<file path="src/rtl/regfile_write_arbiter.sv">
// Arbitrates ALU and load writebacks into a single register-file write port.
// Each requester has a one-entry holding buffer; entries commit oldest first.
module regfile_write_arbiter #(
   parameter int DATA_WIDTH = 16,
   parameter int ADDR_WIDTH = 3
) (
   input  logic                  clock,
   input  logic                  resetN,
   input  logic                  aluReq,
   input  logic [ADDR_WIDTH-1:0] aluAddr,
   input  logic [DATA_WIDTH-1:0] aluData,
   output logic                  aluAck,
   input  logic                  memReq,
   input  logic [ADDR_WIDTH-1:0] memAddr,
   input  logic [DATA_WIDTH-1:0] memData,
   output logic                  memAck,
   output logic                  writeOrder,
   output logic [ADDR_WIDTH-1:0] writeAddr,
   output logic [DATA_WIDTH-1:0] writeData,
   input  logic [ADDR_WIDTH-1:0] readAddr1,
   input  logic [ADDR_WIDTH-1:0] readAddr2,
   output logic                  hazard1,
   output logic                  hazard2,
   output logic                  busy
);

   typedef enum logic [2:0] {
      EMPTY     = 3'd0,
      ALU_ONLY  = 3'd1,
      MEM_ONLY  = 3'd2,
      ALU_FIRST = 3'd3,
      MEM_FIRST = 3'd4
   } state_t;

   state_t                state_r;
   state_t                nextState_s;
   logic                  rrPtr_r;
   logic                  rrToggle_s;
   logic [ADDR_WIDTH-1:0] aluAddr_r;
   logic [DATA_WIDTH-1:0] aluData_r;
   logic [ADDR_WIDTH-1:0] memAddr_r;
   logic [DATA_WIDTH-1:0] memData_r;
   logic                  aluValid_s;
   logic                  memValid_s;
   logic                  grantAlu_s;
   logic                  grantMem_s;
   logic                  aluCap_s;
   logic                  memCap_s;
   logic                  aluKeep_s;
   logic                  memKeep_s;

   // Decode buffer occupancy and the grant from the age-ordered state.
   always_comb begin
      aluValid_s = 1'b0;
      memValid_s = 1'b0;
      grantAlu_s = 1'b0;
      grantMem_s = 1'b0;
      case (state_r)
         ALU_ONLY: begin
            aluValid_s = 1'b1;
            grantAlu_s = 1'b1;
         end
         MEM_ONLY: begin
            memValid_s = 1'b1;
            grantMem_s = 1'b1;
         end
         ALU_FIRST: begin
            aluValid_s = 1'b1;
            memValid_s = 1'b1;
            grantAlu_s = 1'b1;
         end
         MEM_FIRST: begin
            aluValid_s = 1'b1;
            memValid_s = 1'b1;
            grantMem_s = 1'b1;
         end
         default: begin
            aluValid_s = 1'b0;
            memValid_s = 1'b0;
         end
      endcase
   end

   // A buffer being drained this cycle can accept a new entry on the same edge.
   assign aluAck    = (!aluValid_s || grantAlu_s) && resetN;
   assign memAck    = (!memValid_s || grantMem_s) && resetN;
   assign aluCap_s  = aluReq && aluAck;
   assign memCap_s  = memReq && memAck;
   assign aluKeep_s = aluValid_s && !grantAlu_s;
   assign memKeep_s = memValid_s && !grantMem_s;

   // Next age order: a surviving entry is always older than a fresh capture.
   always_comb begin
      nextState_s = EMPTY;
      rrToggle_s  = 1'b0;
      if ((aluKeep_s || aluCap_s) && (memKeep_s || memCap_s)) begin
         if (aluKeep_s) begin
            nextState_s = ALU_FIRST;
         end else if (memKeep_s) begin
            nextState_s = MEM_FIRST;
         end else begin
            nextState_s = rrPtr_r ? MEM_FIRST : ALU_FIRST;
            rrToggle_s  = 1'b1;
         end
      end else if (aluKeep_s || aluCap_s) begin
         nextState_s = ALU_ONLY;
      end else if (memKeep_s || memCap_s) begin
         nextState_s = MEM_ONLY;
      end else begin
         nextState_s = EMPTY;
      end
   end

   // State, holding buffers, round-robin pointer and the registered write port.
   always_ff @(posedge clock) begin
      if (!resetN) begin
         state_r    <= EMPTY;
         rrPtr_r    <= 1'b0;
         aluAddr_r  <= {ADDR_WIDTH{1'b0}};
         aluData_r  <= {DATA_WIDTH{1'b0}};
         memAddr_r  <= {ADDR_WIDTH{1'b0}};
         memData_r  <= {DATA_WIDTH{1'b0}};
         writeOrder <= 1'b0;
         writeAddr  <= {ADDR_WIDTH{1'b0}};
         writeData  <= {DATA_WIDTH{1'b0}};
      end else begin
         state_r <= nextState_s;
         if (rrToggle_s) begin
            rrPtr_r <= ~rrPtr_r;
         end
         if (aluCap_s) begin
            aluAddr_r <= aluAddr;
            aluData_r <= aluData;
         end
         if (memCap_s) begin
            memAddr_r <= memAddr;
            memData_r <= memData;
         end
         if (grantAlu_s) begin
            writeOrder <= 1'b1;
            writeAddr  <= aluAddr_r;
            writeData  <= aluData_r;
         end else if (grantMem_s) begin
            writeOrder <= 1'b1;
            writeAddr  <= memAddr_r;
            writeData  <= memData_r;
         end else begin
            writeOrder <= 1'b0;
         end
      end
   end

   assign hazard1 = (aluValid_s && (aluAddr_r == readAddr1)) ||
                    (memValid_s && (memAddr_r == readAddr1)) ||
                    (writeOrder && (writeAddr == readAddr1));
   assign hazard2 = (aluValid_s && (aluAddr_r == readAddr2)) ||
                    (memValid_s && (memAddr_r == readAddr2)) ||
                    (writeOrder && (writeAddr == readAddr2));
   assign busy    = aluValid_s || memValid_s || writeOrder;

endmodule

</file>
<file path="config.mk">
export PLATFORM = ihp-sg13g2
export DESIGN_NAME = regfile_write_arbiter
export DESIGN_NICKNAME = d
export VERILOG_FILES = /design/src/rtl/regfile_write_arbiter.sv
export SDC_FILE = /design/constraint.sdc
export NUM_CORES = 1
export LEC_CHECK = 0
export BUFFER_PORTS_ARGS = -buffer_cell sg13g2_buf_2
export CAP_MARGIN = 25
export CORE_UTILIZATION = 30
export DETAILED_ROUTE_END_ITERATION = 6
export PLACE_DENSITY = 0.5
export RECOVER_POWER = 100
export SLEW_MARGIN = 20
export SYNTH_ARGS = -nofsm -noshare
export SYNTH_HDL_FRONTEND = slang
export SYNTH_SLANG_ARGS = --single-unit
</file>
<file path="constraint.sdc">
create_clock -name clock -period 0.9 [get_ports clock]
set_input_delay 0.09 -clock clock [delete_from_list [all_inputs] [get_ports clock]]
set_output_delay 0.09 -clock clock [all_outputs]
set_load 0.005 [all_outputs]
</file>
-- After elaboration in Yosys (flattened, before gate mapping)
Index checks and enable logic that the tools add are counted.
- shift-type cells: 0
- mux-type cells: 19
- $mul: 0
- eq/ne operators: 10
- add/subtract/negate cells: 0
- order comparisons: 0
- div/mod/pow operators: 0
- reductions and logical operators: 32
- bitwise logic cells: 1
- operator list (kind ; number):
    two-way mux 16 bit ; 2
    == test 3 bit ; 6
    two-way mux 3 bit ; 6
    logical AND 1 bit ; 13
    logical OR 1 bit ; 10
    two-way mux 1 bit ; 9
    == test 3 x 2 -> 1 bit, second input constant ; 2
    OR reduction 3 bit ; 2
    zero test 1 bit ; 4
    two-way mux 2 bit ; 2
    OR reduction 2 bit ; 2
    == test 3 x 1 -> 1 bit, second input constant ; 1
    == test 3 bit, second input constant ; 1
    nonzero test 2 bit ; 1
    NOT 1 bit ; 1
- register bits after elaboration: 62
- RAM bits: 0
- latch bits: 0
- memories kept: 0
- output and inout port bits: 25
- word-level logic and storage cells: 71
- ROM bits: 0
- input bits: 48

-- Depth between registers and ports, before layout
Gate-level depths: netlist of run 1.
- word-level depth: 11
- depth in mapped cells: 7
- depth with buffers taken out: 4

-- Worst setup path before layout of run 1
OpenSTA, ideal clock, no wires.
- path kind: reg-to-reg
- start point: register state_r[1]
- end point: register writeAddr[0]
- library setup time: 0.117 ns
- required time: 0.783 ns
- data arrival time: 0.861 ns
- period minus slack after synthesis: 0.978 ns
- buffers on the path: 1
- stages on the path, launching flop included: 6
- slack: -0.078 ns
- cell sequence: dfrbpq_1 -> nor2_2 -> xnor2_1 -> buf_8 -> mux2_1 -> and2_1
- longest elaborated chain between the ends: 4
- elaborated cells on any way between the ends: 10
- classes of those cells: eq/ne (4); mux (3); reduce/logical (3)
- RTL lines (what ; line ; RTL):
    start, declared ; 35 ; state_t state_r;
    start signal, assigned ; 127 ; state_r <= nextState_s;
    == test 3 x 2 -> 1 bit, or another cell as far along ; 58 ; case (state_r)
    OR reduction 2 bit (no source line) ; - ;
    two-way mux 1 bit ; 58 ;
    two-way mux 3 bit / nonzero test 2 bit (equally long branches) ; - ;
    end signal, assigned ; 124 ; writeAddr <= {ADDR_WIDTH{1'b0}};
    end signal, assigned ; 141 ; writeAddr <= aluAddr_r;
    end signal, assigned ; 145 ; writeAddr <= memAddr_r;
    end, declared ; 18 ; output logic [ADDR_WIDTH-1:0] writeAddr,
Parallel ways exist; a longest one is shown, timed or not.
A chain may end at the register's enable or synchronous reset.

-- Worst setup path in the final report of run 1
- start point: register state_r[0]
- end point: output port hazard1
- longest elaborated chain between the ends: 6
- elaborated cells on any way between the ends: 12
- classes of those cells: eq/ne (4); mux (2); reduce/logical (6)
- RTL lines (what ; line ; RTL):
    == test 3 bit, or another cell as far along ; 58 ;
    OR reduction 3 bit (no source line) ; - ;
    two-way mux 1 bit ; 58 ;
    logical AND 1 bit, on equally long branches ; 153, 154 ;
    logical OR 1 bit * ; 153 ; assign hazard1 = (aluValid_s && (aluAddr_r == readAddr1)) ||
    logical OR 1 bit * ; 154 ; (memValid_s && (memAddr_r == readAddr1)) ||
    end, declared ; 22 ; output logic hazard1,
Every way passes the cells marked *; elsewhere a longest branch is shown, timed or not.

==> metrics.md, run 1 <==
| Metric | Value |
|---|---|
| Status | `finished with violations` |
| Failing checks | `fanout limit, setup timing` |
| Max cap viols | `0` |
| Most area-consuming cells after synthesis | `dfrbpq_1 (53%), mux2_1 (19%), and2_1 (6.8%)` |
| Synth unique cells | `25` |
| Top cells by count, synth | `dfrbpq_1 (62), mux2_1 (59), and2_1 (43)` |
| First-pass GRT wire length | `18400 um` |
| Mapped Cells | `288` |
| Tightest Pin Transition | `0.185 ns` |
| CTS tree | `done` |
| Hold Vio Cnt, Final | `0` |
| GR Layer Usage Metal3 | `9.19%` |
| Ant diodes | `0` |
| TritonCTS Buffers | `17` |
| Crit path max-delay family | `simple AND/OR/NAND/NOR gates` |
| GR Util Metal2 | `13.0%` |
| Initial antenna violation count | `0` |
| CP Max Fanout | `3` |
| Vias in the first global route | `2836` |
| Worst VDD drop | `5.57 mV` |
| Final setup margin | `-0.274 ns` |
| Max stage delay on crit path | `0.19 ns` |
| Overall power | `0.00736 W` |
| Final setup fails | `63` |
| Worst-Skew Late Latency | `0.33 ns` |
| Synth Register Bits | `62` |
| Max-fanout violation count | `1` |
| Crit path kind | `flop to output pin` |
| Hold Path Sink | `state_r[0]` |
| Largest net degree at the start of global routing | `17` |
| Ratio of cells with drive above 1 in the final layout | `22.0%` |
| FF-to-FF setup slack | `-0.18 ns` |
| Min-delay worst type | `input pin to flop` |
| Post-route minimum period | `1.17 ns` |
| Worst Setup Start Kind | `flop` |
| Final ANT Viol Nets | `0` |
| CP bufs+invs | `2` |
| Required @ worst endpoint | `0.81 ns` |
| Boundary Pins | `73` |
| WL/cell | `21.9 um` |
| H-tree Lvls | `4` |
| Register area share after synthesis | `52.9%` |
| Clk sink count | `62` |
| Metal4 global-route usage | `0.0747%` |
| Synth Area per Inst | `20.0 um2` |
| Fin crit share | `130%` |
| Global route total overflow | `0` |
| Critical R2R Launch | `state_r[0]` |
| Mapped Area | `5750 um2` |
| Die area | `30100 um2` |
| Fmax | `852 MHz` |
| Die Wd | `173 um` |
| TritonRoute pass-1 iters | `4` |
| Worst reg2reg path depth | `9` |
| Cells along the critical path | `nor2b_2 -> buf_8 -> a21o_1 -> nand4_1 -> nand3_1 -> buf_2` |
| CP endpoint kind | `output pin` |
| Max-slew violations | `0` |
| Rel. slew slack | `92.6%` |
| Detailed Place HPWL | `9030 um` |
| Die height | `173 um` |
| Predominant post-synthesis flop cell | `dfrbpq_1` |
| Cell taking the most area after synthesis | `dfrbpq_1` |
| Reg2reg end | `memData_r[8]` |
| Power density relative to cell area | `857 nW/um2` |
| DRC | `0` |
| Starting Density | `30.7%` |
| P&R area growth vs syn | `49.4%` |
| CP max stage cell | `dfrbpq_2` |
| Tapcells | `0` |
| YS warnings | `1` |
| Worst Skew | `0.00348 ns` |
| Busiest grt layer | `Metal2` |
| Count leader, synth | `dfrbpq_1` |
| # rows | `36` |
| Unrepaired setup endpoints after global routing | `yes` |
| Gp weighted congestion | `0.522` |
| Tot GR Track Use | `5.47%` |
| Leakage | `690 nW` |
| Core footprint | `18700 um2` |
| Setup WS pre-CTS | `-0.101 ns` |
| Clk slew on worst S/H paths | `0.03 ns` |
| Total wire length | `11700 um` |
| Post-synth top area share | `52.9%` |
| PortBufs | `72` |
| Hold_sp | `resetN` |
| CP arrival | `1.08 ns` |
| Vias | `2513` |
| Starting DRT DRC Count | `91` |
| Min-Delay Path Depth | `3` |
| Clk buf depth | `2` |
| CTS root buf | `buf_4` |
| Final nets | `569` |
| DR vias/cell | `4.71` |
[area by class of cell]
type | instances | area, um2
Inverter | 23 | 125
Tie cell | 62 | 450
Multi-Input combinational cell | 184 | 2360
Timing Repair Buffer | 171 | 2120
Sequential cell | 62 | 3040
Clock inverter | 2 | 10.9
Fill cell | 1160 | 10200
Clock buffer | 29 | 479
[power breakdown]
part           total [W]  switching, W  internal [W]
Clock            0.00232      0.000832       0.00149
Combinational   0.000994      0.000348      0.000645
Sequential       0.00404     0.0000806       0.00396
[worst max path at each step]
stage          startpoint            to  depth (start not counted)
2_1_floorplan  state_r[0]  writeAddr[0]                          5
3_3_place_gp   state_r[2]  aluData_r[3]                          6
5_1_grt        state_r[0]       hazard2                          6
3_5_place_dp       resetN  memData_r[2]                          8
4_1_cts        state_r[0]       hazard1                          6
6_report       state_r[0]       hazard1                          6
[what timing repair did]
item	4_1_cts	5_1_grt
endpoints found under the hold margin	39	0
hold buffers	39	0
pin swaps	6	5
endpoints found under the setup margin	58	67
setup buffers	13	4
gates resized for setup	17	13
[state kept, by name, indices dropped and copies added (netlist names)]
signal / flops
aluAddr_r: 3
state_r: 3
aluData_r: 16
writeData: 16
writeAddr: 3
memData_r: 16
rrPtr_r: 1
writeOrder: 1
memAddr_r: 3
[per-stage QoR]
step	instances	area [um2]	util, %	hold WS, ns	TNS, ns
floorplan	349	6240	-	0.200	-1.74
detailed placement	451	7220	38.5	0.268	-3.36
finish	533	8590	45.8	0.0385	-6.53
global route	533	8590	45.8	0.0285	-10.22
global placement	450	7210	38.5	0.269	-2.99
CTS	533	8530	45.5	0.0260	-6.69
[layout by cell type (no fill, tap or decap)]
cell / count
buf_2: 68
tiehi: 62
mux2_1: 59
dfrbpq_1: 59
buf_1: 53
and2_1: 43
dlygate4sd3_1: 39
buf_8: 32
inv_1: 25
nand3_1: 22
o21ai_1: 20
xnor2_1: 19
nand4_1: 7
buf_4: 5
buf_16: 3
dfrbpq_2: 3
a21oi_2: 2
nand3b_1: 2
nand2_2: 2
nor2_2: 1
nor2b_2: 1
a21o_1: 1
or2_1: 1
nor2_1: 1
nand2_1: 1
a221oi_1: 1
a22oi_1: 1
[kinds of logic (layout without fill, tap and decap cells)]
family          Yosys count  count (layout)  share of synthesized area [%]
buf+inv                  41             225                           6.19
flops                    62              62                           52.9
other cells               1              62                          0.126
simple gates             81              81                           13.2
compound gates           25              25                           4.23
mux                      59              59                           18.6
xor+xnor                 19              19                           4.80
[per-layer routing]
| metal | part of all wire, % | wire length, um |
|---|---|---|
| Metal2 | 54 | 6240 |
| Metal3 | 46 | 5320 |
| Metal4 | 0.83 | 97 |
| Metal5 | 0 | 0 |
[worst register-to-register path: cells and delay by family (launching register included)]
family	cells	stage delay, ns
buffers and inverters	5	0.43
and+or+nand+nor	3	0.24
DFF	1	0.19
AOI/OAI and AO/OA	1	0.07
No activity file was read; power rests on OpenSTA's default activity.
==> inputs of run 2 (changes only) <==
--- a/config.mk
+++ b/config.mk
@@ -7,9 +7,10 @@
 export LEC_CHECK = 0
 export BUFFER_PORTS_ARGS = -buffer_cell sg13g2_buf_2
 export CAP_MARGIN = 25
-export CORE_UTILIZATION = 30
+export CORE_ASPECT_RATIO = 1.5
+export CORE_UTILIZATION = 50
 export DETAILED_ROUTE_END_ITERATION = 6
-export PLACE_DENSITY = 0.5
+export PLACE_DENSITY = 0.77
 export RECOVER_POWER = 100
 export SLEW_MARGIN = 20
 export SYNTH_ARGS = -nofsm -noshare
==> run 2 against run 1 <==
Wire length up 3.2%; fmax down 0.54%; the run still ends with fanout limit, setup timing unresolved; critical path depth unchanged; non-clock buffer count down 1; final cell count unchanged.
==> metrics.md, run 2 (synthesized netlist as in run 1, its figures left out) <==
| Metric | Value |
|---|---|
| Starting DRT DRC Count | `210 (was 91)` |
| Worst-Skew Late Latency | `0.34 ns (was 0.33 ns)` |
| Die height | `166 um (was 173 um)` |
| PortBufs | `72 (unchanged)` |
| Worst Setup Start Kind | `flop (unchanged)` |
| CP Max Fanout | `3 (unchanged)` |
| Ant diodes | `0 (unchanged)` |
| DR vias/cell | `5.01 (was 4.71)` |
| Tot GR Track Use | `8.44% (was 5.47%)` |
| H-tree Lvls | `4 (unchanged)` |
| Critical R2R Launch | `state_r[0] (unchanged)` |
| Die area | `20400 um2 (was 30100 um2)` |
| CP arrival | `1.09 ns (was 1.08 ns)` |
| CTS root buf | `buf_4 (unchanged)` |
| Hold_sp | `resetN (unchanged)` |
| TritonRoute pass-1 iters | `4 (unchanged)` |
| Max cap viols | `0 (unchanged)` |
| Commonest non-fill, non-tap cell in the layout | `buf_2 (unchanged)` |
| CTS tree | `done (unchanged)` |
| Largest net degree at the start of global routing | `17 (unchanged)` |
| Final setup fails | `65 (was 63)` |
| Flop pwr share | `54.8% (was 54.9%)` |
| Ratio of cells with drive above 1 in the final layout | `20.8% (was 22.0%)` |
| Tapcells | `0 (unchanged)` |
| Power density relative to cell area | `854 nW/um2 (was 857 nW/um2)` |
| Global route total overflow | `0 (unchanged)` |
| Total wire length | `12000 um (was 11700 um)` |
| Int Pwr | `0.00611 W (was 0.00610 W)` |
| Required @ worst endpoint | `0.81 ns (about the same)` |
| Vias | `2672 (was 2513)` |
| Metal4 WL | `437 um (was 97 um)` |
| Non-Filler Instances | `533 (unchanged)` |
| DRC | `0 (unchanged)` |
| Crit path from | `state_r[0] (unchanged)` |
| Core footprint | `11200 um2 (was 18700 um2)` |
| Placed insts | `443 (was 451)` |
| Clk slew on worst S/H paths | `0.03 ns (about the same)` |
| CP endpoint kind | `output pin (unchanged)` |
| TNS Setup | `-8.69 ns (was -6.53 ns)` |
| Clk sink count | `62 (unchanged)` |
| Boundary Pins | `73 (unchanged)` |
| Vias in the first global route | `2777 (was 2836)` |
| Fin crit share | `131% (was 130%)` |
| Logic gate share of total power | `13.6% (was 13.5%)` |
| TritonCTS Buffers | `17 (unchanged)` |
| # rows | `34 (was 36)` |
| Worst Skew | `0.00782 ns (was 0.00348 ns)` |
| DR WL Metal3 | `4290 um (was 5320 um)` |
| Post-route minimum period | `1.18 ns (was 1.17 ns)` |
| Status | `finished with violations (unchanged)` |
| WL/cell | `22.6 um (was 21.9 um)` |
| Final nets | `568 (was 569)` |
| Max-slew violations | `0 (unchanged)` |
| Max-fanout violation count | `1 (unchanged)` |
| Detailed Place HPWL | `8410 um (was 9030 um)` |
| Crit path kind | `flop to output pin (unchanged)` |
| First-pass GRT wire length | `19000 um (was 18400 um)` |
| Initial antenna violation count | `0 (unchanged)` |
| Starting Density | `51.5% (was 30.7%)` |
| Worst VDD drop | `7.40 mV (was 5.57 mV)` |
| Clk buf depth | `2 (unchanged)` |
| P&R area growth vs syn | `50.4% (was 49.4%)` |
| Min-delay worst type | `input pin to flop (unchanged)` |
| Most frequent cells in the layout | `buf_2 (63), tiehi (62), mux2_1 (59), dfrbpq_1 (59), buf_1 (58) (was buf_2 (68), tiehi (62), mux2_1 (59), dfrbpq_1 (59), buf_1 (53))` |
| Sw Pwr | `0.00127 W (was 0.00126 W)` |
| Hold Vio Cnt, Final | `0 (unchanged)` |
| Fmax | `847 MHz (was 852 MHz)` |
| Failing checks | `fanout limit, setup timing (unchanged)` |
| Metal2 WL | `7310 um (was 6240 um)` |
| Leakage | `240 nW (was 690 nW)` |
| Switching Fraction | `17.2% (was 17.1%)` |
| Unrepaired setup endpoints after global routing | `yes (unchanged)` |
| Largest regs | `aluData_r x16, memData_r x16, writeData x16 (unchanged)` |
| Gp weighted congestion | `0.527 (was 0.522)` |
| Final ANT Viol Nets | `0 (unchanged)` |
| Final setup margin | `-0.280 ns (was -0.274 ns)` |
| Tightest Pin Transition | `0.196 ns (was 0.185 ns)` |
| Die Wd | `123 um (was 173 um)` |
| Clock share of power | `31.6% (about the same)` |
| Rel. slew slack | `92.2% (was 92.6%)` |
## run 2: per-layer routing
metal	track usage, %	vias up
Metal2	24.6	1170
Metal4	0.569	2
Metal3	10.5	65
Metal5	0	-
Metal1	-	1435
## run 2: area by class of cell
class	count	area, um2
Inverter	23	125
Tie cell	62	450
Fill cell	433	2520
Clock inverter	2	10.9
Multi-Input combinational cell	184	2350
Sequential cell	62	3040
Timing Repair Buffer	170	2180
Clock buffer	30	486
## run 2: power by group through the flow
stage          sequential [W]  combinational (W)  clock (W)
2_1_floorplan         0.00405           0.000513          0
3_3_place_gp          0.00407           0.000778          0
3_5_place_dp          0.00408           0.000795          0
4_1_cts               0.00404           0.000984    0.00237
5_1_grt               0.00406            0.00108    0.00247
6_report              0.00404            0.00100    0.00234
## run 2: worst max-delay path: stages, from the launching register on
cell and delay, ns:
dfrbpq_2 0.20, nor2b_2 0.14, buf_8 0.10, a21o_1 0.08, nand4_1 0.09, nand3_1 0.06, buf_2 0.09
## run 2: final timing paths
kind,to,slack [ns],depth (start not counted)
worst max-delay path,hazard1,-0.28,6
worst max register to register,writeData[12],-0.19,7
worst min register to register,memData_r[10],0.30,2
worst min-delay path,state_r[2],0.04,3
## run 2: what timing repair did
item / 4_1_cts / 5_1_grt
gates resized for setup: 24 / 7
endpoints found under the hold margin: 40 / 0
endpoints found under the setup margin: 58 / 66
setup buffers: 24 / 4
pin swaps: 18 / 0
hold buffers: 39 / 0
## run 2: stage by stage
stage / util, % / instance area [um2] / setup WS, ns / hold WS (ns) / power (W)
3_5_place_dp: 64.1 / 7150 / -0.120 / 0.266 / 0.00487
6_report: 77.4 / 8640 / -0.280 / 0.0403 / 0.00738
5_1_grt: 77.4 / 8640 / -0.371 / 0.0293 / 0.00761
4_1_cts: 77.3 / 8630 / -0.257 / 0.0305 / 0.00739
2_1_floorplan: - / 6240 / -0.0722 / 0.200 / 0.00456
3_3_place_gp: 64.1 / 7150 / -0.0793 / 0.266 / 0.00485
==> inputs of run 3 (changes only) <==
==> constraint.sdc (replaced) <==
create_clock -name clock -period 0.9 [get_ports clock]
set_input_delay 0.09 -clock clock [delete_from_list [all_inputs] [get_ports clock]]
set_output_delay 0.09 -clock clock [all_outputs]
set_load 0.01 [all_outputs]
==> run 3 against run 2 <==
Register-to-register slack about the same; critical endpoint unchanged; critical path type unchanged; sequential power about the same; worst hold slack better by 0.0018 ns; the run still ends with fanout limit, setup timing unresolved.
==> metrics.md, run 3 (synthesized netlist as in run 1, its figures left out) <==
| Metric | Value |
|---|---|
| CP Max Fanout | `3 (unchanged)` |
| Cells along the critical path | `nor2b_2 -> buf_8 -> a21o_1 -> nand4_1 -> nand3_1 -> buf_2 (unchanged)` |
| Tot GR Track Use | `8.44% (unchanged)` |
| Core footprint | `11200 um2 (unchanged)` |
| Worst VDD drop | `7.04 mV (was 7.40 mV)` |
| H-tree Lvls | `4 (unchanged)` |
| Non-Filler Instances | `533 (unchanged)` |
| Failing checks | `fanout limit, setup timing (unchanged)` |
| Hold Vio Cnt, Final | `0 (unchanged)` |
| Most frequent cells in the layout | `tiehi (62), buf_2 (62), mux2_1 (59), dfrbpq_1 (59), buf_1 (59) (was buf_2 (63), tiehi (62), mux2_1 (59), dfrbpq_1 (59), buf_1 (58))` |
| # rows | `34 (unchanged)` |
| Final setup margin | `-0.289 ns (was -0.280 ns)` |
| # fillers | `434 (was 433)` |
| Power density relative to cell area | `856 nW/um2 (was 854 nW/um2)` |
| P&R area growth vs syn | `50.4% (about the same)` |
| Tapcells | `0 (unchanged)` |
| Fin crit share | `132% (was 131%)` |
| Min-delay worst type | `input pin to flop (unchanged)` |
| Final ANT Viol Nets | `0 (unchanged)` |
| Ant diodes | `0 (unchanged)` |
| Max cap viols | `0 (unchanged)` |
| PortBufs | `72 (unchanged)` |
| Reg2reg end | `writeData[12] (unchanged)` |
| Post-route minimum period | `1.19 ns (was 1.18 ns)` |
| DR vias/cell | `5.00 (was 5.01)` |
| Vias in the first global route | `2777 (unchanged)` |
| Min-Delay Path Depth | `3 (unchanged)` |
| Status | `finished with violations (unchanged)` |
| Max-slew violations | `0 (unchanged)` |
| Global route total overflow | `0 (unchanged)` |
| Crit path kind | `flop to output pin (unchanged)` |
| Fmax | `841 MHz (was 847 MHz)` |
| Logic gate share of total power | `13.7% (was 13.6%)` |
| Hold_sp | `resetN (unchanged)` |
| Rel. slew slack | `92.1% (was 92.2%)` |
| Die height | `166 um (unchanged)` |
| Worst reg2reg path depth | `7 (unchanged)` |
| Placed insts | `443 (unchanged)` |
| CTS tree | `done (unchanged)` |
| Clock share of power | `31.6% (about the same)` |
| Switching Fraction | `17.3% (was 17.2%)` |
| Gp weighted congestion | `0.527 (unchanged)` |
| Final setup fails | `65 (unchanged)` |
| Max stage delay on crit path | `0.20 ns (about the same)` |
| Total wire length | `12000 um (about the same)` |
| First-pass GRT wire length | `19000 um (about the same)` |
| Clk sink count | `62 (unchanged)` |
| TritonRoute pass-1 iters | `4 (unchanged)` |
| Worst-Skew Late Latency | `0.34 ns (about the same)` |
| Worst Skew | `0.00800 ns (was 0.00782 ns)` |
| CP arrival | `1.10 ns (was 1.09 ns)` |
| Clk buf depth | `2 (unchanged)` |
| Tightest Pin Transition | `0.197 ns (was 0.196 ns)` |
| Critical R2R Launch | `state_r[0] (unchanged)` |
| Starting Density | `51.5% (unchanged)` |
| DRC | `0 (unchanged)` |
| Vias | `2666 (was 2672)` |
| Boundary Pins | `73 (unchanged)` |
| Int Pwr | `0.00611 W (about the same)` |
| FF-to-FF setup slack | `-0.19 ns (about the same)` |
| Die Wd | `123 um (unchanged)` |
| Starting DRT DRC Count | `209 (was 210)` |
| CP max stage cell | `dfrbpq_2 (unchanged)` |
| Detailed Place HPWL | `8410 um (unchanged)` |
| TritonCTS Buffers | `17 (unchanged)` |
| Largest regs | `aluData_r x16, memData_r x16, writeData x16 (unchanged)` |
| Final nets | `568 (unchanged)` |
| Sw Pwr | `0.00128 W (was 0.00127 W)` |
| Leakage | `239 nW (was 240 nW)` |
| Initial antenna violation count | `0 (unchanged)` |
| Unrepaired setup endpoints after global routing | `yes (unchanged)` |
| CP endpoint kind | `output pin (unchanged)` |
| Flop pwr share | `54.7% (was 54.8%)` |
| Worst Setup Start Kind | `flop (unchanged)` |
| Hold Path Sink | `state_r[2] (unchanged)` |
| WL/cell | `22.6 um (about the same)` |
| Largest net degree at the start of global routing | `17 (unchanged)` |
| Die area | `20400 um2 (unchanged)` |
| CTS root buf | `buf_4 (unchanged)` |
| Clk slew on worst S/H paths | `0.03 ns (about the same)` |
| Max-fanout violation count | `1 (unchanged)` |
| Setup WS pre-CTS | `-0.120 ns (unchanged)` |
| Required @ worst endpoint | `0.81 ns (about the same)` |
| Ratio of cells with drive above 1 in the final layout | `20.6% (was 20.8%)` |
[run 3: changes by cell type in the layout (fill, tap and decap cells not counted)]
cell | before | now
buf_2 | 63 | 62
buf_1 | 58 | 59
[run 3: worst max-delay path by stage]
stage                     from       endpoint  depth (start not counted)
floorplan           state_r[0]   writeAddr[0]                          5
global placement    state_r[0]   writeAddr[2]                          5
detailed placement  state_r[0]  writeData[14]                          5
CTS                 state_r[0]        hazard1                          6
global route        state_r[0]        hazard1                          6
finish              state_r[0]        hazard1                          6
[run 3: layer usage]
metal   GRT usage [%]  up-vias  routed length, um
Metal1              -     1434                  -
Metal2           24.6     1165               7320
Metal3           10.5       67               4290
Metal4          0.569        0                421
Metal5              0        -                  0
[run 3: power groups by stage]
stage	registers [W]	logic (W)	clock network, W
floorplan	0.00406	0.000517	0
global placement	0.00407	0.000791	0
detailed placement	0.00408	0.000808	0
CTS	0.00404	0.000997	0.00237
global route	0.00406	0.00110	0.00247
finish	0.00404	0.00102	0.00234
[run 3: layout make-up]
class / instances / area (um2) / area share (%)
Clock inverter: 2 / 10.9 / 0.126
Timing Repair Buffer: 170 / 2180 / 25.2
Inverter: 23 / 125 / 1.45
Tie cell: 62 / 450 / 5.21
Sequential cell: 62 / 3040 / 35.2
Clock buffer: 30 / 486 / 5.63
Multi-Input combinational cell: 184 / 2350 / 27.2
[run 3: stage by stage]
step / hold WS (ns) / utilization, % / instance area, um2 / total power (W) / setup TNS, ns
after floorplan: 0.200 / - / 6240 / 0.00458 / -1.74
after global placement: 0.266 / 64.1 / 7150 / 0.00486 / -1.89
after detailed placement: 0.266 / 64.1 / 7150 / 0.00489 / -3.18
after CTS: 0.0305 / 77.3 / 8630 / 0.00741 / -8.48
after global routing: 0.0283 / 77.4 / 8640 / 0.00762 / -12.86
final: 0.0421 / 77.4 / 8640 / 0.00740 / -8.37
[run 3: what timing repair did]
action,in CTS,in global routing
gates resized for setup,24,6
cloned,0,0
setup buffers,28,4
hold buffers,39,0
endpoints found under the hold margin,40,0
pin swaps,18,0
endpoints found under the setup margin,58,66
[run 3: critical path: cells and delay by family, from the launching register on]
family / cells / cell delay [ns]
AO/OA/AOI/OAI: 1 / 0.08
AND/OR/NAND/NOR: 3 / 0.29
flip-flops: 1 / 0.20
buffers and inverters: 2 / 0.19
